$ cat src/rtl/booth_pkg.sv
// Shared definitions for the radix-2 Booth multiplier control unit.
// Latency: n/a (types, constants and a pure decode helper only).
// Backpressure: n/a.
package booth_pkg;

  // Default number of Booth iterations (operand width).
  localparam int DEFAULT_ITER = 8;

  // One-hot state bit positions.
  localparam int S_IDLE_IX  = 0;
  localparam int S_LOADM_IX = 1;
  localparam int S_LOADQ_IX = 2;
  localparam int S_CHECK_IX = 3;
  localparam int S_ADD_IX   = 4;
  localparam int S_SUB_IX   = 5;
  localparam int S_SHIFT_IX = 6;
  localparam int S_OUTA_IX  = 7;
  localparam int S_OUTQ_IX  = 8;
  localparam int S_DONE_IX  = 9;
  localparam int NUM_STATES = 10;

  typedef enum logic [NUM_STATES-1:0] {
    S_IDLE   = 10'b00_0000_0001,
    S_LOAD_M = 10'b00_0000_0010,
    S_LOAD_Q = 10'b00_0000_0100,
    S_CHECK  = 10'b00_0000_1000,
    S_ADD    = 10'b00_0001_0000,
    S_SUB    = 10'b00_0010_0000,
    S_SHIFT  = 10'b00_0100_0000,
    S_OUT_A  = 10'b00_1000_0000,
    S_OUT_Q  = 10'b01_0000_0000,
    S_DONE   = 10'b10_0000_0000
  } state_t;

  // Control strobe indices within the ctrl vector.
  localparam int C0 = 0;
  localparam int C1 = 1;
  localparam int C2 = 2;
  localparam int C3 = 3;
  localparam int C4 = 4;
  localparam int C5 = 5;
  localparam int C6 = 6;
  localparam int NUM_CTRL = 7;

  typedef logic [NUM_CTRL-1:0] ctrl_t;

  // Strobes asserted while the FSM sits in state s (Moore decode).
  function automatic ctrl_t ctrl_for_state(input state_t s);
    ctrl_t c;
    c = '0;
    case (s)
      S_LOAD_M: c[C0] = 1'b1;
      S_LOAD_Q: c[C1] = 1'b1;
      S_ADD:    c[C2] = 1'b1;
      S_SUB: begin
        c[C2] = 1'b1;
        c[C3] = 1'b1;
      end
      S_SHIFT:  c[C4] = 1'b1;
      S_OUT_A:  c[C5] = 1'b1;
      S_OUT_Q:  c[C6] = 1'b1;
      default:  c = '0;
    endcase
    return c;
  endfunction

endpackage

$ cat src/rtl/booth_iter_cnt.sv
// Booth iteration counter: cleared on operand load, bumped on each shift, flags the final iteration.
// Latency: cnt updates on the clock edge after clr/inc; last is combinational from the count.
// Backpressure: none; clr has priority over inc, count saturates at ITER-1 so it never wraps.
module booth_iter_cnt #(
  parameter int ITER = 8
) (
  input  logic clk,
  input  logic rst_b,
  input  logic clr,
  input  logic inc,
  output logic last
);

  localparam int CNT_W = $clog2(ITER);
  localparam logic [CNT_W-1:0] LAST_VAL = CNT_W'(ITER - 1);

  logic [CNT_W-1:0] cnt_q;
  logic [CNT_W-1:0] cnt_d;

  assign last = (cnt_q == LAST_VAL);

  // Next count: clear wins, otherwise step once per shift, holding at the final value.
  always_comb begin
    cnt_d = cnt_q;
    if (clr) begin
      cnt_d = '0;
    end else if (inc && !last) begin
      cnt_d = cnt_q + CNT_W'(1);
    end
  end

  // Count register, cleared asynchronously by reset.
  always_ff @(posedge clk or negedge rst_b) begin
    if (!rst_b) begin
      cnt_q <= '0;
    end else begin
      cnt_q <= cnt_d;
    end
  end

endmodule

$ cat src/rtl/booth_control_unit.sv
// Moore FSM sequencing the radix-2 Booth datapath via registered one-hot strobes c0..c6.
// Latency: start at edge k gives c0 in cycle k+1; a run is 2 + sum(2 or 3 per iteration) + 3 cycles.
// Backpressure: none; start is only sampled in IDLE and is otherwise dropped (no queuing).
module booth_control_unit
  import booth_pkg::*;
#(
  parameter int ITER = DEFAULT_ITER
) (
  input  logic clk,
  input  logic rst_b,
  input  logic start,
  input  logic q0,
  input  logic q_m1,
  output logic c0,
  output logic c1,
  output logic c2,
  output logic c3,
  output logic c4,
  output logic c5,
  output logic c6,
  output logic busy,
  output logic done
);

  state_t state_q;
  state_t state_d;
  ctrl_t  ctrl_q;
  ctrl_t  ctrl_d;
  logic   busy_q;
  logic   busy_d;
  logic   done_q;
  logic   done_d;
  logic   cnt_last;
  logic   cnt_clr;
  logic   cnt_inc;

  // The counter follows the current state: cleared while loading M, stepped as each shift retires.
  assign cnt_clr = (state_q == S_LOAD_M);
  assign cnt_inc = (state_q == S_SHIFT);

  booth_iter_cnt #(
    .ITER (ITER)
  ) u_iter_cnt (
    .clk   (clk),
    .rst_b (rst_b),
    .clr   (cnt_clr),
    .inc   (cnt_inc),
    .last  (cnt_last)
  );

  // Next state plus the outputs that state will present; unknown encodings fall back to IDLE.
  always_comb begin
    state_d = S_IDLE;
    case (state_q)
      S_IDLE:   state_d = start ? S_LOAD_M : S_IDLE;
      S_LOAD_M: state_d = S_LOAD_Q;
      S_LOAD_Q: state_d = S_CHECK;
      S_CHECK: begin
        case ({q0, q_m1})
          2'b01:   state_d = S_ADD;
          2'b10:   state_d = S_SUB;
          default: state_d = S_SHIFT;
        endcase
      end
      S_ADD:    state_d = S_SHIFT;
      S_SUB:    state_d = S_SHIFT;
      S_SHIFT:  state_d = cnt_last ? S_OUT_A : S_CHECK;
      S_OUT_A:  state_d = S_OUT_Q;
      S_OUT_Q:  state_d = S_DONE;
      S_DONE:   state_d = S_IDLE;
      default:  state_d = S_IDLE;
    endcase
    ctrl_d = ctrl_for_state(state_d);
    busy_d = (state_d != S_IDLE) && (state_d != S_DONE);
    done_d = (state_d == S_DONE);
  end

  // State and output registers; outputs come straight from flops so no input reaches them combinationally.
  always_ff @(posedge clk or negedge rst_b) begin
    if (!rst_b) begin
      state_q <= S_IDLE;
      ctrl_q  <= '0;
      busy_q  <= 1'b0;
      done_q  <= 1'b0;
    end else begin
      state_q <= state_d;
      ctrl_q  <= ctrl_d;
      busy_q  <= busy_d;
      done_q  <= done_d;
    end
  end

  assign c0   = ctrl_q[C0];
  assign c1   = ctrl_q[C1];
  assign c2   = ctrl_q[C2];
  assign c3   = ctrl_q[C3];
  assign c4   = ctrl_q[C4];
  assign c5   = ctrl_q[C5];
  assign c6   = ctrl_q[C6];
  assign busy = busy_q;
  assign done = done_q;

endmodule
$ cat config.mk
export PLATFORM = asap7
export DESIGN_NAME = booth_control_unit
export DESIGN_NICKNAME = d
export VERILOG_FILES = /design/src/rtl/booth_pkg.sv /design/src/rtl/booth_iter_cnt.sv /design/src/rtl/booth_control_unit.sv
export SDC_FILE = /design/constraint.sdc
export NUM_CORES = 1
export LEC_CHECK = 0
export BUFFER_PORTS_ARGS = -buffer_cell BUFx4_ASAP7_75t_R
export CAP_MARGIN = 0
export CORE_ASPECT_RATIO = 1.75
export CORE_MARGIN = 1.5
export CORE_UTILIZATION = 35
export CORNER = TC
export CTS_BUF_LIST = BUFx4_ASAP7_75t_R
export DETAILED_ROUTE_END_ITERATION = 8
export GPL_TIMING_DRIVEN = 1
export REMOVE_ABC_BUFFERS = 1
export SLEW_MARGIN = 20
export SYNTH_ARGS = -nofsm -noshare
export SYNTH_HDL_FRONTEND = slang
export SYNTH_SLANG_ARGS = --single-unit
$ cat constraint.sdc
# times in ps, capacitances in fF
create_clock -name clk -period 282 [get_ports clk]
set_input_delay 42.3 -clock clk [delete_from_list [all_inputs] [get_ports clk]]
set_output_delay 42.3 -clock clk [all_outputs]
set_load 0.5 [all_outputs]
---- Word level (Yosys, flattened, before mapping) ----
Index checks and enable logic that the tools add are counted.
storage, ports and cells
  bits in registers ....................... 22
  latch bits .............................. 0
  RAM bits ................................ 0
  bits in read-only memories .............. 0
  bits of input ports ..................... 5
  output and inout bits ................... 9
  word-level logic and storage cells ...... 47
  memories ................................ 0
cells by class
  $add $sub $neg .......................... 1
  multiply operators ...................... 0
  div/mod/pow operators ................... 0
  order comparisons ....................... 0
  equal/unequal tests ..................... 22
  shifts and indexed selects .............. 0
  mux-type cells .......................... 13
  bitwise gates (word level) .............. 0
  reductions and logical operators ........ 6
operator list
  operator                                                          count
  10-bit case mux with 8 select lines                               1
  10-bit by 2-bit == test with 1-bit output, second input constant  2
  10-bit by 3-bit == test with 1-bit output, second input constant  2
  10-bit by 5-bit == test with 1-bit output, second input constant  2
  10-bit by 6-bit == test with 1-bit output, second input constant  2
  10-bit by 7-bit == test with 1-bit output, second input constant  2
  10-bit by 8-bit == test with 1-bit output, second input constant  2
  10-bit by 9-bit == test with 1-bit output, second input constant  2
  7-bit case mux with 2 select lines                                1
  10-bit by 1-bit == test with 1-bit output, second input constant  1
  10-bit == test, second input constant                             1
  10-bit by 4-bit == test with 1-bit output, second input constant  1
  10-bit by 1-bit != test with 1-bit output, second input constant  1
  10-bit != test, second input constant                             1
  8-bit two-way mux                                                 1
  1-bit two-way mux                                                 7
  3-bit two-way mux                                                 2
  2-bit OR reduction                                                2
  3-bit by 1-bit adder with 3-bit output, second input constant     1
  3-bit == test, second input constant                              1
  2-bit by 1-bit == test with 1-bit output, second input constant   1
  2-bit == test, second input constant                              1
  1-bit logical AND                                                 2
  2-bit two-way mux                                                 1
  other kinds (2)                                                   2

---- Logic depth before layout (Yosys ltp) ----
Gate-level depths: netlist of the first run.
  depth after elaboration ................. 6
  depth in mapped cells ................... 4
  gate-level depth less buffers ........... 4

---- Cells and area by module ----
A second synthesis of the first run with hierarchy kept.
second synthesis, totals
  cell total of the unflattened synthesis .. 85
  area total of the unflattened synthesis .. 12.728 µm²
modules (own cells, without submodules)
  module              instances  cells each  area each (µm²)  seq. area each (µm²)
  booth_control_unit  1          68          10.396           4.549
  booth_iter_cnt      1          17          2.333            1.137

---- Least setup slack after synthesis of the first run ----
Ideal clock, no wire load.
  kind .................................... reg-to-reg
  from .................................... register state_q[0]
  to ...................................... register u_iter_cnt.cnt_q[1]
  setup time .............................. 28.2 ps
  data arrival time ....................... 206.4 ps
  data required time ...................... 253.8 ps
  setup slack ............................. 47.5 ps
  stages on the path, launching flop included .. 5
  buffers on the path ..................... 0
  clock period less this slack ............ 234.5 ps
  cells stage by stage .................... DFFASRHQNx1 > AND4x2 > AND4x2 > NAND2x1 > AOI211x1
between the ends
  longest elaborated chain between the ends .. 3
  elaborated cells on any way between the ends .. 5
  classes of those cells .................. 2 x eq/ne; 1 x mux; 2 x reduce/logical
RTL lines
  what                                       line                      source
  from (decl)                                booth_control_unit.sv:25  state_t state_q;
  from (signal assigned)                     booth_control_unit.sv:86  state_q <= state_d;
  10-bit by 7-bit == test with 1-bit output  booth_control_unit.sv:39  assign cnt_inc = (state_q == S_SHIFT);
  1-bit logical AND                          booth_iter_cnt.sv:27      end else if (inc && !last) begin
  2-bit nonzero test (no source line)        n/a
  to (signal assigned)                       booth_iter_cnt.sv:37      cnt_q <= cnt_d;
  to (decl)                                  booth_iter_cnt.sv:17      logic [CNT_W-1:0] cnt_q;
Parallel ways exist; a longest one is shown, timed or not.
A chain may end at the register's enable or synchronous reset.

==> impl_metrics.yaml, run 1 <==
outcome:
  outcome: "complete, no violations"
clock_network:
  clk_path_buf_depth: 2
  root_buffer: "BUFx4"
  clk_latency_ps: 50
  cts_resized: 0
  cts_tree: "built"
  h-tree-depth: 1
  cts.sinks: 15
  cts_made_buffers: 3
  clk_pin_slew_ps: 19
  holdBufCountCts: 1
  cts_setup_buffers: 0
final_layout:
  n_antenna_cell: 0
  areaGrowthSynthToFinish_pct: 34.3
  fill_cells: 187
  regArea_sq_um: 5.69
  fin_util: 0.485
  multi_input_area_sq_um: 5.61
  nNetsFinal: 117
  drive_gt1_frac: 0.342
timing:
  hold_viol_final: 0
  post-route-min-period_ps: 241
  rsz0062_at_grt: "no"
  post-route-period-util: 0.856
  slew_headroom: 0.800
  fmax_mhz: 4140
  worst_pin_slew_ps: 64.1
  slew_viol_final: 0
  skew_ps: 2.31
  finalSetupViolCount: 0
  fin_setup_tns_ps: 0
logic_synthesis:
  synthFlopType: "DFFASRHQNx1"
  synth_top_area_frac: 0.470
  synth_comb_area_leader: "simple AND/OR/NAND/NOR gates"
  synthTopCellsByArea: "DFFASRHQNx1, XOR2x2, INVx1, AND5x2, AND4x2"
  avgSynthCellArea_sq_um: 0.155
  synth-compound-area-share: 0.110
  synth-seq-cells: 15
  seq_area_frac_synth: 0.470
  synth_xor_area_frac: 0.0796
  synth-adder-area-share: 0
  syn_area_sq_um: 12.1
  synth_commonest_cells: "INVx1, DFFASRHQNx1, AND3x1, AND4x2, XOR2x2"
  syn-instance-count: 78
  yosys_warnings: 1
  asyncSetResetFlopFracSynth: 1.00
  synth.most_common_cell: "INVx1"
  synth-simple-area-share: 0.275
  synth_area_leader_cell: "DFFASRHQNx1"
  ys_types: 24
worst_setup_path:
  endpoint: "u_iter_cnt.cnt_q[1]"
  cp-end-kind: "flip-flop"
  r2r_start: "ctrl_q[1]"
  startpoint: "ctrl_q[1]"
  r2r-end: "u_iter_cnt.cnt_q[1]"
  required_ps: 312
  reg2reg_setup_slack_ps: 41
  start_kind: "flip-flop"
  r2r_cells: 4
  arrival_ps: 272
  crit_path_max_fanout: 7
  crit_type: "flip-flop to flip-flop"
detailed_routing:
  wl_m2_microns: 74
  num_vias: 832
  via_per_inst: 4.98
  route.final.wire_length_microns: 224
  drt_iter0_drc: 21
  wl_m4_microns: 12
  dr_wl_m3_microns: 130
  remaining_drc_errors: 0
  drtPass1Iterations: 2
  antenna_left: 0
  wl_per_cell_microns: 1.34
grt:
  grt_pass1_wl_microns: 362
  grt_pass1_vias: 843
  grt_usage: 0.0357
  grt-ovfl-total: 0
  grt_max_degree: 16
worst_hold_path:
  hold_path_class: "input pin to asynchronous set/reset pin"
floorplanning:
  ioPinCount: 14
  core_area_sq_um: 33.5
  start_util: 0.361
  die_w_microns: 7.44
  die_area_sq_um: 80.2
  die_y_microns: 10.8
  row_count: 28
flow_run:
  drv_cap: 0
power_and_ir_drop:
  p_leak_nw: 11.6
  power_density_nw_per_um2: 12200
  power_mw: 0.199
  peakVddDrop_mv: 4.23
place:
  gp_congestion: 0.485
  hpwl_microns: 177
  io_buffers: 13
## stage by stage
| step | worst slack [ps] | instances | area, sq um | hold slack (ps) |
|---|---|---|---|---|
| 6_report | 40.7 | 167 | 16.2 | 8.97 |
| 2_1_floorplan | 47.5 | 92 | 12.7 | 15.6 |
| 4_1_cts | 41.0 | 167 | 16.2 | 9.03 |
| 3_5_place_dp | 39.2 | 162 | 15.7 | 50.0 |
| 5_1_grt | 34.7 | 167 | 16.2 | 7.66 |
| 3_3_place_gp | 43.6 | 162 | 15.7 | 49.7 |
## flip-flops by register name (all words and copies together) (netlist names)
signal / flops
ctrl_q: 4
u_iter_cnt.cnt_q: 3
busy: 1
done: 1
state_q: 6
## routing by layer
layer,up-vias,share of wire,GRT usage
M7,-,0,0
M6,0,0,0
M5,0,0.031,0.0141
M4,12,0.054,0.0136
M3,38,0.58,0.0887
M2,460,0.33,0.0544
M1,322,-,-
## kinds of logic after synthesis
kind of cell,Yosys count
compound gates,11
xor+xnor,6
buf+inv,17
flops,15
other cells,1
simple gates,28
## cells in the final DEF (no fill, tap or decap)
cell,n
AND2x2,3
AND2x4,1
AND3x1,6
AND4x1,2
AND4x2,5
AND5x1,3
AND5x2,2
AO21x1,3
AO22x1,1
AO32x1,1
AOI211x1,2
AOI21x1,1
BUFx2,1
BUFx3,1
BUFx4,17
DFFASRHQNx1,15
INVx1,17
NAND2x1,2
NAND3x1,1
NOR2x1,1
NOR3x1,1
OA211x2,2
OAI21x1,1
OR3x1,1
TIEHIx1,15
XNOR2x2,1
XOR2x2,5
## worst min-delay path by stage
stage          startpoint         end  slack [ps]  cells past startpoint
3_3_place_gp        rst_b   ctrl_q[2]          50                      1
4_1_cts             rst_b   ctrl_q[2]           9                      2
5_1_grt             rst_b   ctrl_q[2]           8                      2
2_1_floorplan       rst_b  state_q[0]          16                      0
6_report            rst_b  state_q[4]           9                      2
3_5_place_dp        rst_b   ctrl_q[2]          50                      1
## cell type report
| class | instances | area share |
|---|---|---|
| multi-input cells | 45 | 0.346 |
| flip-flops and latches | 15 | 0.350 |
| well taps | 56 | 0.101 |
| repair buffers | 15 | 0.0916 |
| inverters | 17 | 0.0458 |
| clock buffers | 4 | 0.0252 |
| tie cells | 15 | 0.0404 |
## power by group
| part | total, mW | internal (mW) | switching [mW] |
|---|---|---|---|
| Sequential | 0.0679 | 0.0555 | 0.0124 |
| Clock | 0.0454 | 0.0254 | 0.0200 |
| Combinational | 0.0853 | 0.0497 | 0.0356 |
## worst max-delay path, cell delays in order, from the launching register on
cell	delay, ps
DFFASRHQNx1	83
AND4x2	52
AND4x2	49
NAND2x1	19
AOI211x1	17
Note: power is estimated with default switching activity, not from simulation.
==> run 2, diff against run 1 <==
--- a/config.mk
+++ b/config.mk
@@ -9,2 +9,4 @@
 export CAP_MARGIN = 0
+export CELL_PAD_IN_SITES_DETAIL_PLACEMENT = 1
+export CELL_PAD_IN_SITES_GLOBAL_PLACEMENT = 2
 export CORE_ASPECT_RATIO = 1.75
@@ -16,2 +18,3 @@
 export GPL_TIMING_DRIVEN = 1
+export PLACE_DENSITY_LB_ADDON = 0.1
 export REMOVE_ABC_BUFFERS = 1
--- a/constraint.sdc
+++ b/constraint.sdc
@@ -4,2 +4,2 @@
 set_output_delay 42.3 -clock clk [all_outputs]
-set_load 0.5 [all_outputs]
+set_load 2 [all_outputs]
==> run 2 against run 1 <==
- combinational power shrank 2.7%
- clock-buffer cell count is 1 lower
- register-to-register slack is essentially flat
==> impl_metrics.yaml, run 2 (synthesis results as in run 1) <==
grt:
  grt_max_degree: 16
  grt_pass1_vias: 812
  grt-ovfl-total: 0
  grt_usage: 0.0366
  grt_pass1_wl_microns: 371
worst_setup_path:
  arrival_ps: 274
  reg2reg_setup_slack_ps: 39
  r2r-end: "u_iter_cnt.cnt_q[1]"
  slowest_stage: "DFFASRHQNx1"
  cp_cell_sequence: "AND4x2 -> AND4x2 -> NAND2x1 -> AOI211x1"
  worst_path_most_repeated_cell: "AND4x2"
  r2r_start: "state_q[0]"
  crit_family: "simple AND/OR/NAND/NOR gates"
  cp-end-kind: "flip-flop"
  start_kind: "flip-flop"
  crit_buf_inv: 0
  r2r_cells: 4
  required_ps: 314
  crit_type: "flip-flop to flip-flop"
  crit_path_max_fanout: 7
  critPathMaxStageDelay_ps: 84
timing:
  rsz0062_at_grt: "no"
  post-route-period-util: 0.861
  fmax_mhz: 4120
  hold_viol_final: 0
  fin_setup_tns_ps: 0
  post-route-min-period_ps: 243
  skew_ps: 2.38
  finalSetupViolCount: 0
  slew_viol_final: 0
  slew_headroom: 0.795
  worst_pin_slew_ps: 65.5
floorplanning:
  core_area_sq_um: 33.5
  die_w_microns: 7.44
  start_util: 0.361
  die_area_sq_um: 80.2
  die_y_microns: 10.8
  row_count: 28
  ioPinCount: 14
power_and_ir_drop:
  switchingPower_mw: 0.0714
  sw_frac_of_total: 0.367
  peakVddDrop_mv: 3.36
  p_leak_nw: 11.4
  p_seq_frac: 0.364
  clkPwrFrac: 0.208
  power_density_nw_per_um2: 12100
  combPwrFrac: 0.428
  internal_power_mw: 0.123
flow_run:
  drv_cap: 0
clock_network:
  clk_latency_ps: 50
  root_buffer: "BUFx4"
  cts_made_buffers: 3
  cts_resized: 0
  cts_tree: "built"
  cts.sinks: 15
  clk_pin_slew_ps: 19
  clk_path_buf_depth: 2
  h-tree-depth: 1
final_layout:
  drive_gt1_frac: 0.336
  fill_cells: 231
  areaGrowthSynthToFinish_pct: 33.2
  n_antenna_cell: 0
  top_regs: "state_q x6, ctrl_q x4, u_iter_cnt.cnt_q x3"
  nNetsFinal: 116
  final_cells: 166
  final_common_cell: "INVx1"
  largest_reg_flops: 6
  regMostFlops: "state_q"
  layout_common_cells: "INVx1, BUFx4, DFFASRHQNx1, TIEHIx1, AND3x1"
place:
  hpwl_microns: 180
  place_inst: 161
  io_buffers: 13
  gp_congestion: 0.518
detailed_routing:
  drt_iter0_drc: 23
  num_vias: 811
  route.final.wire_length_microns: 223
  antenna_left: 0
  wl_per_cell_microns: 1.34
  remaining_drc_errors: 0
  drtPass1Iterations: 2
  via_per_inst: 4.89
worst_hold_path:
  hold_path_class: "input pin to asynchronous set/reset pin"
outcome:
  outcome: "complete, no violations"
-- run 2: worst register-to-register path, stage by stage (launching register included) --
cell and delay [ps]:
DFFASRHQNx1 84, AND4x2 56, AND4x2 50, NAND2x1 19, AOI211x1 16
-- run 2: worst max-delay path by stage --
stage / endpoint / cells past startpoint / startpoint / slack, ps
global placement: u_iter_cnt.cnt_q[1] / 4 / state_q[0] / 39
detailed placement: u_iter_cnt.cnt_q[1] / 4 / state_q[0] / 34
finish: u_iter_cnt.cnt_q[1] / 4 / state_q[0] / 39
floorplan: u_iter_cnt.cnt_q[1] / 4 / state_q[0] / 47
CTS: u_iter_cnt.cnt_q[1] / 4 / state_q[0] / 37
global route: u_iter_cnt.cnt_q[1] / 4 / state_q[0] / 31
-- run 2: area by class of cell --
| cell class | instances | area, sq um | area share |
|---|---|---|---|
| Multi-Input combinational cell | 45 | 5.61 | 0.349 |
| Clock inverter | 1 | 0.0583 | 0.00362 |
| Clock buffer | 3 | 0.306 | 0.0190 |
| Tie cell | 15 | 0.656 | 0.0408 |
| Sequential cell | 15 | 5.69 | 0.353 |
| Tap cell | 56 | 1.63 | 0.101 |
| Inverter | 17 | 0.744 | 0.0462 |
| Timing Repair Buffer | 14 | 1.40 | 0.0870 |
-- run 2: what timing repair did --
| item | CTS | global route |
|---|---|---|
| setup buffers | 0 | 0 |
| hold endpoints to repair | 15 | 0 |
| hold buffers | 1 | 0 |
-- run 2: routing by layer --
layer,vias to the layer above,track usage,wire [microns]
M1,320,-,-
M2,452,0.0660,83
M3,27,0.0773,117
M4,12,0.0131,13
M5,0,0.0219,10
M6,0,0,0
M7,-,0,0
-- run 2: power groups by stage --
| stage | sequential (mW) | combinational (mW) | clock, mW |
|---|---|---|---|
| after global routing | 0.0721 | 0.0871 | 0.0434 |
| final | 0.0707 | 0.0830 | 0.0405 |
| after CTS | 0.0710 | 0.0841 | 0.0414 |
| after global placement | 0.0713 | 0.0833 | 0 |
| after detailed placement | 0.0722 | 0.0832 | 0 |
| after floorplan | 0.0699 | 0.0654 | 0 |
-- run 2: metrics by stage --
step / setup WS [ps] / util / hold slack [ps] / power, mW / area (sq um)
finish: 39.3 / 0.481 / 8.86 / 0.194 / 16.1
global route: 30.8 / 0.481 / 8.35 / 0.203 / 16.1
floorplan: 47.5 / - / 15.6 / 0.135 / 12.7
detailed placement: 33.7 / 0.468 / 50.0 / 0.155 / 15.7
CTS: 37.3 / 0.481 / 8.55 / 0.197 / 16.1
global placement: 39.5 / 0.468 / 49.7 / 0.155 / 15.7
==> run 3, diff against run 2 <==
CELL_PAD_IN_SITES_DETAIL_PLACEMENT = 0   (was 1)
CELL_PAD_IN_SITES_GLOBAL_PLACEMENT = 1   (was 2)
==> run 3 against run 2 <==
- power grew 3.9%
- design area grew 0.82%
- first-iteration DRC count shrank 4.3%
- critical path type unchanged
- largest power group unchanged
- highest routed layer unchanged
==> impl_metrics.yaml, run 3 (synthesis results as in run 1) <==
floorplanning:
  start_util: 0.361
  ioPinCount: 14
  die_area_sq_um: 80.2
  die_w_microns: 7.44
  core_area_sq_um: 33.5
  die_y_microns: 10.8
  row_count: 28
detailed_routing:
  remaining_drc_errors: 0
  antenna_left: 0
  num_vias: 790
  drtPass1Iterations: 2
  route.top_layer_used: "M5"
  wl_m4_microns: 11
  dr_wl_m3_microns: 122
  drt_iter0_drc: 22
  via_per_inst: 4.73
  wl_m2_microns: 69
  route.final.wire_length_microns: 215
  wl_per_cell_microns: 1.29
worst_setup_path:
  cp-end-kind: "flip-flop"
  crit_type: "flip-flop to flip-flop"
  arrival_ps: 273
  crit_path_max_fanout: 7
  required_ps: 312
  start_kind: "flip-flop"
timing:
  slew_headroom: 0.796
  worst_pin_slew_ps: 65.3
  post-route-period-util: 0.859
  finalSetupViolCount: 0
  hold_viol_final: 0
  fin_setup_tns_ps: 0
  rsz0062_at_grt: "no"
  slew_viol_final: 0
  hold_slack_ps: 9.22
  fmax_mhz: 4130
  skew_ps: 2.29
  post-route-min-period_ps: 242
clock_network:
  cts.sinks: 15
  cts_setup_buffers: 0
  cts_resized: 0
  clk_latency_ps: 49
  clk_path_buf_depth: 2
  cts_tree: "built"
  root_buffer: "BUFx4"
  cts_made_buffers: 3
  clk_pin_slew_ps: 19
  h-tree-depth: 1
power_and_ir_drop:
  power_density_nw_per_um2: 12400
  peakVddDrop_mv: 3.18
  p_leak_nw: 11.6
  switchingPower_mw: 0.0713
  p_seq_frac: 0.337
  combPwrFrac: 0.439
  sw_frac_of_total: 0.353
  internal_power_mw: 0.131
  clkPwrFrac: 0.224
final_layout:
  areaGrowthSynthToFinish_pct: 34.3
  n_antenna_cell: 0
  layout_common_cells: "INVx1, BUFx4, DFFASRHQNx1, TIEHIx1, AND3x1"
  regMostFlops: "state_q"
  fill_cells: 191
  fin_util: 0.485
  final_area_sq_um: 16.2
  top_regs: "state_q x6, ctrl_q x4, u_iter_cnt.cnt_q x3"
  drive_gt1_frac: 0.342
  largest_reg_flops: 6
  nNetsFinal: 117
place:
  io_buffers: 13
  place_area_sq_um: 15.7
  hpwl_microns: 178
  gp_congestion: 0.501
grt:
  grt_usage: 0.0359
  grt_max_degree: 16
  grt_pass1_vias: 806
  grt_pass1_wl_microns: 361
  grt-ovfl-total: 0
worst_hold_path:
  hold_path_class: "input pin to asynchronous set/reset pin"
outcome:
  outcome: "complete, no violations"
flow_run:
  drv_cap: 0
[run 3: cell types whose count changed in the layout (fill, tap and decap cells not counted)]
| cell | before | now |
|---|---|---|
| BUFx3 | 0 | 1 |
| BUFx4 | 16 | 17 |
| INVx2 | 1 | 0 |
[run 3: metrics by stage]
stage | cells | setup slack [ps] | power, mW
5_1_grt | 167 | 33.5 | 0.211
6_report | 167 | 39.9 | 0.202
4_1_cts | 167 | 41.1 | 0.204
2_1_floorplan | 92 | 47.5 | 0.135
3_5_place_dp | 162 | 39.5 | 0.159
3_3_place_gp | 162 | 42.1 | 0.158
[run 3: worst paths after layout]
path | cells after the start | startpoint | to | slack (ps)
worst max-delay path | 4 | ctrl_q[1] | u_iter_cnt.cnt_q[1] | 40
worst min-delay path | 2 | rst_b | u_iter_cnt.cnt_q[2] | 9
worst max register to register | 4 | ctrl_q[1] | u_iter_cnt.cnt_q[1] | 40
worst min register to register | 1 | u_iter_cnt.cnt_q[2] | u_iter_cnt.cnt_q[2] | 72
max in group asynchronous | 2 | rst_b | state_q[0] | 242
min in group clk | 2 | start | ctrl_q[0] | 16
[run 3: repair_timing]
action                     in CTS  in global routing
hold endpoints to repair       15                  0
setup endpoints to repair       0                  0
hold buffers                    1                  0
[run 3: power by group through the flow]
| stage | Combinational, mW | Clock (mW) | Sequential [mW] |
|---|---|---|---|
| finish | 0.0886 | 0.0452 | 0.0681 |
| detailed placement | 0.0892 | 0 | 0.0694 |
| global placement | 0.0891 | 0 | 0.0688 |
| floorplan | 0.0654 | 0 | 0.0699 |
| global route | 0.0935 | 0.0479 | 0.0692 |
| CTS | 0.0897 | 0.0459 | 0.0682 |
[run 3: routing by layer]
metal  GRT usage  vias up
M2        0.0577      427
M6             0        0
M4        0.0136       12
M3        0.0832       29
M5        0.0188        0
M7             0        -
M1             -      322
[run 3: final cells by class]
type / instances / area, sq um / area share
sequential: 15 / 5.69 / 0.350
multi-input combinational: 45 / 5.61 / 0.346
timing repair buffer: 15 / 1.49 / 0.0916
inverter: 17 / 0.744 / 0.0458
clock buffer: 4 / 0.408 / 0.0252
tap: 56 / 1.63 / 0.101
tie: 15 / 0.656 / 0.0404
[run 3: worst max-delay path: stages (launching register included)]
cell and delay (ps):
DFFASRHQNx1 84, AND4x2 53, AND4x2 49, NAND2x1 19
AOI211x1 17
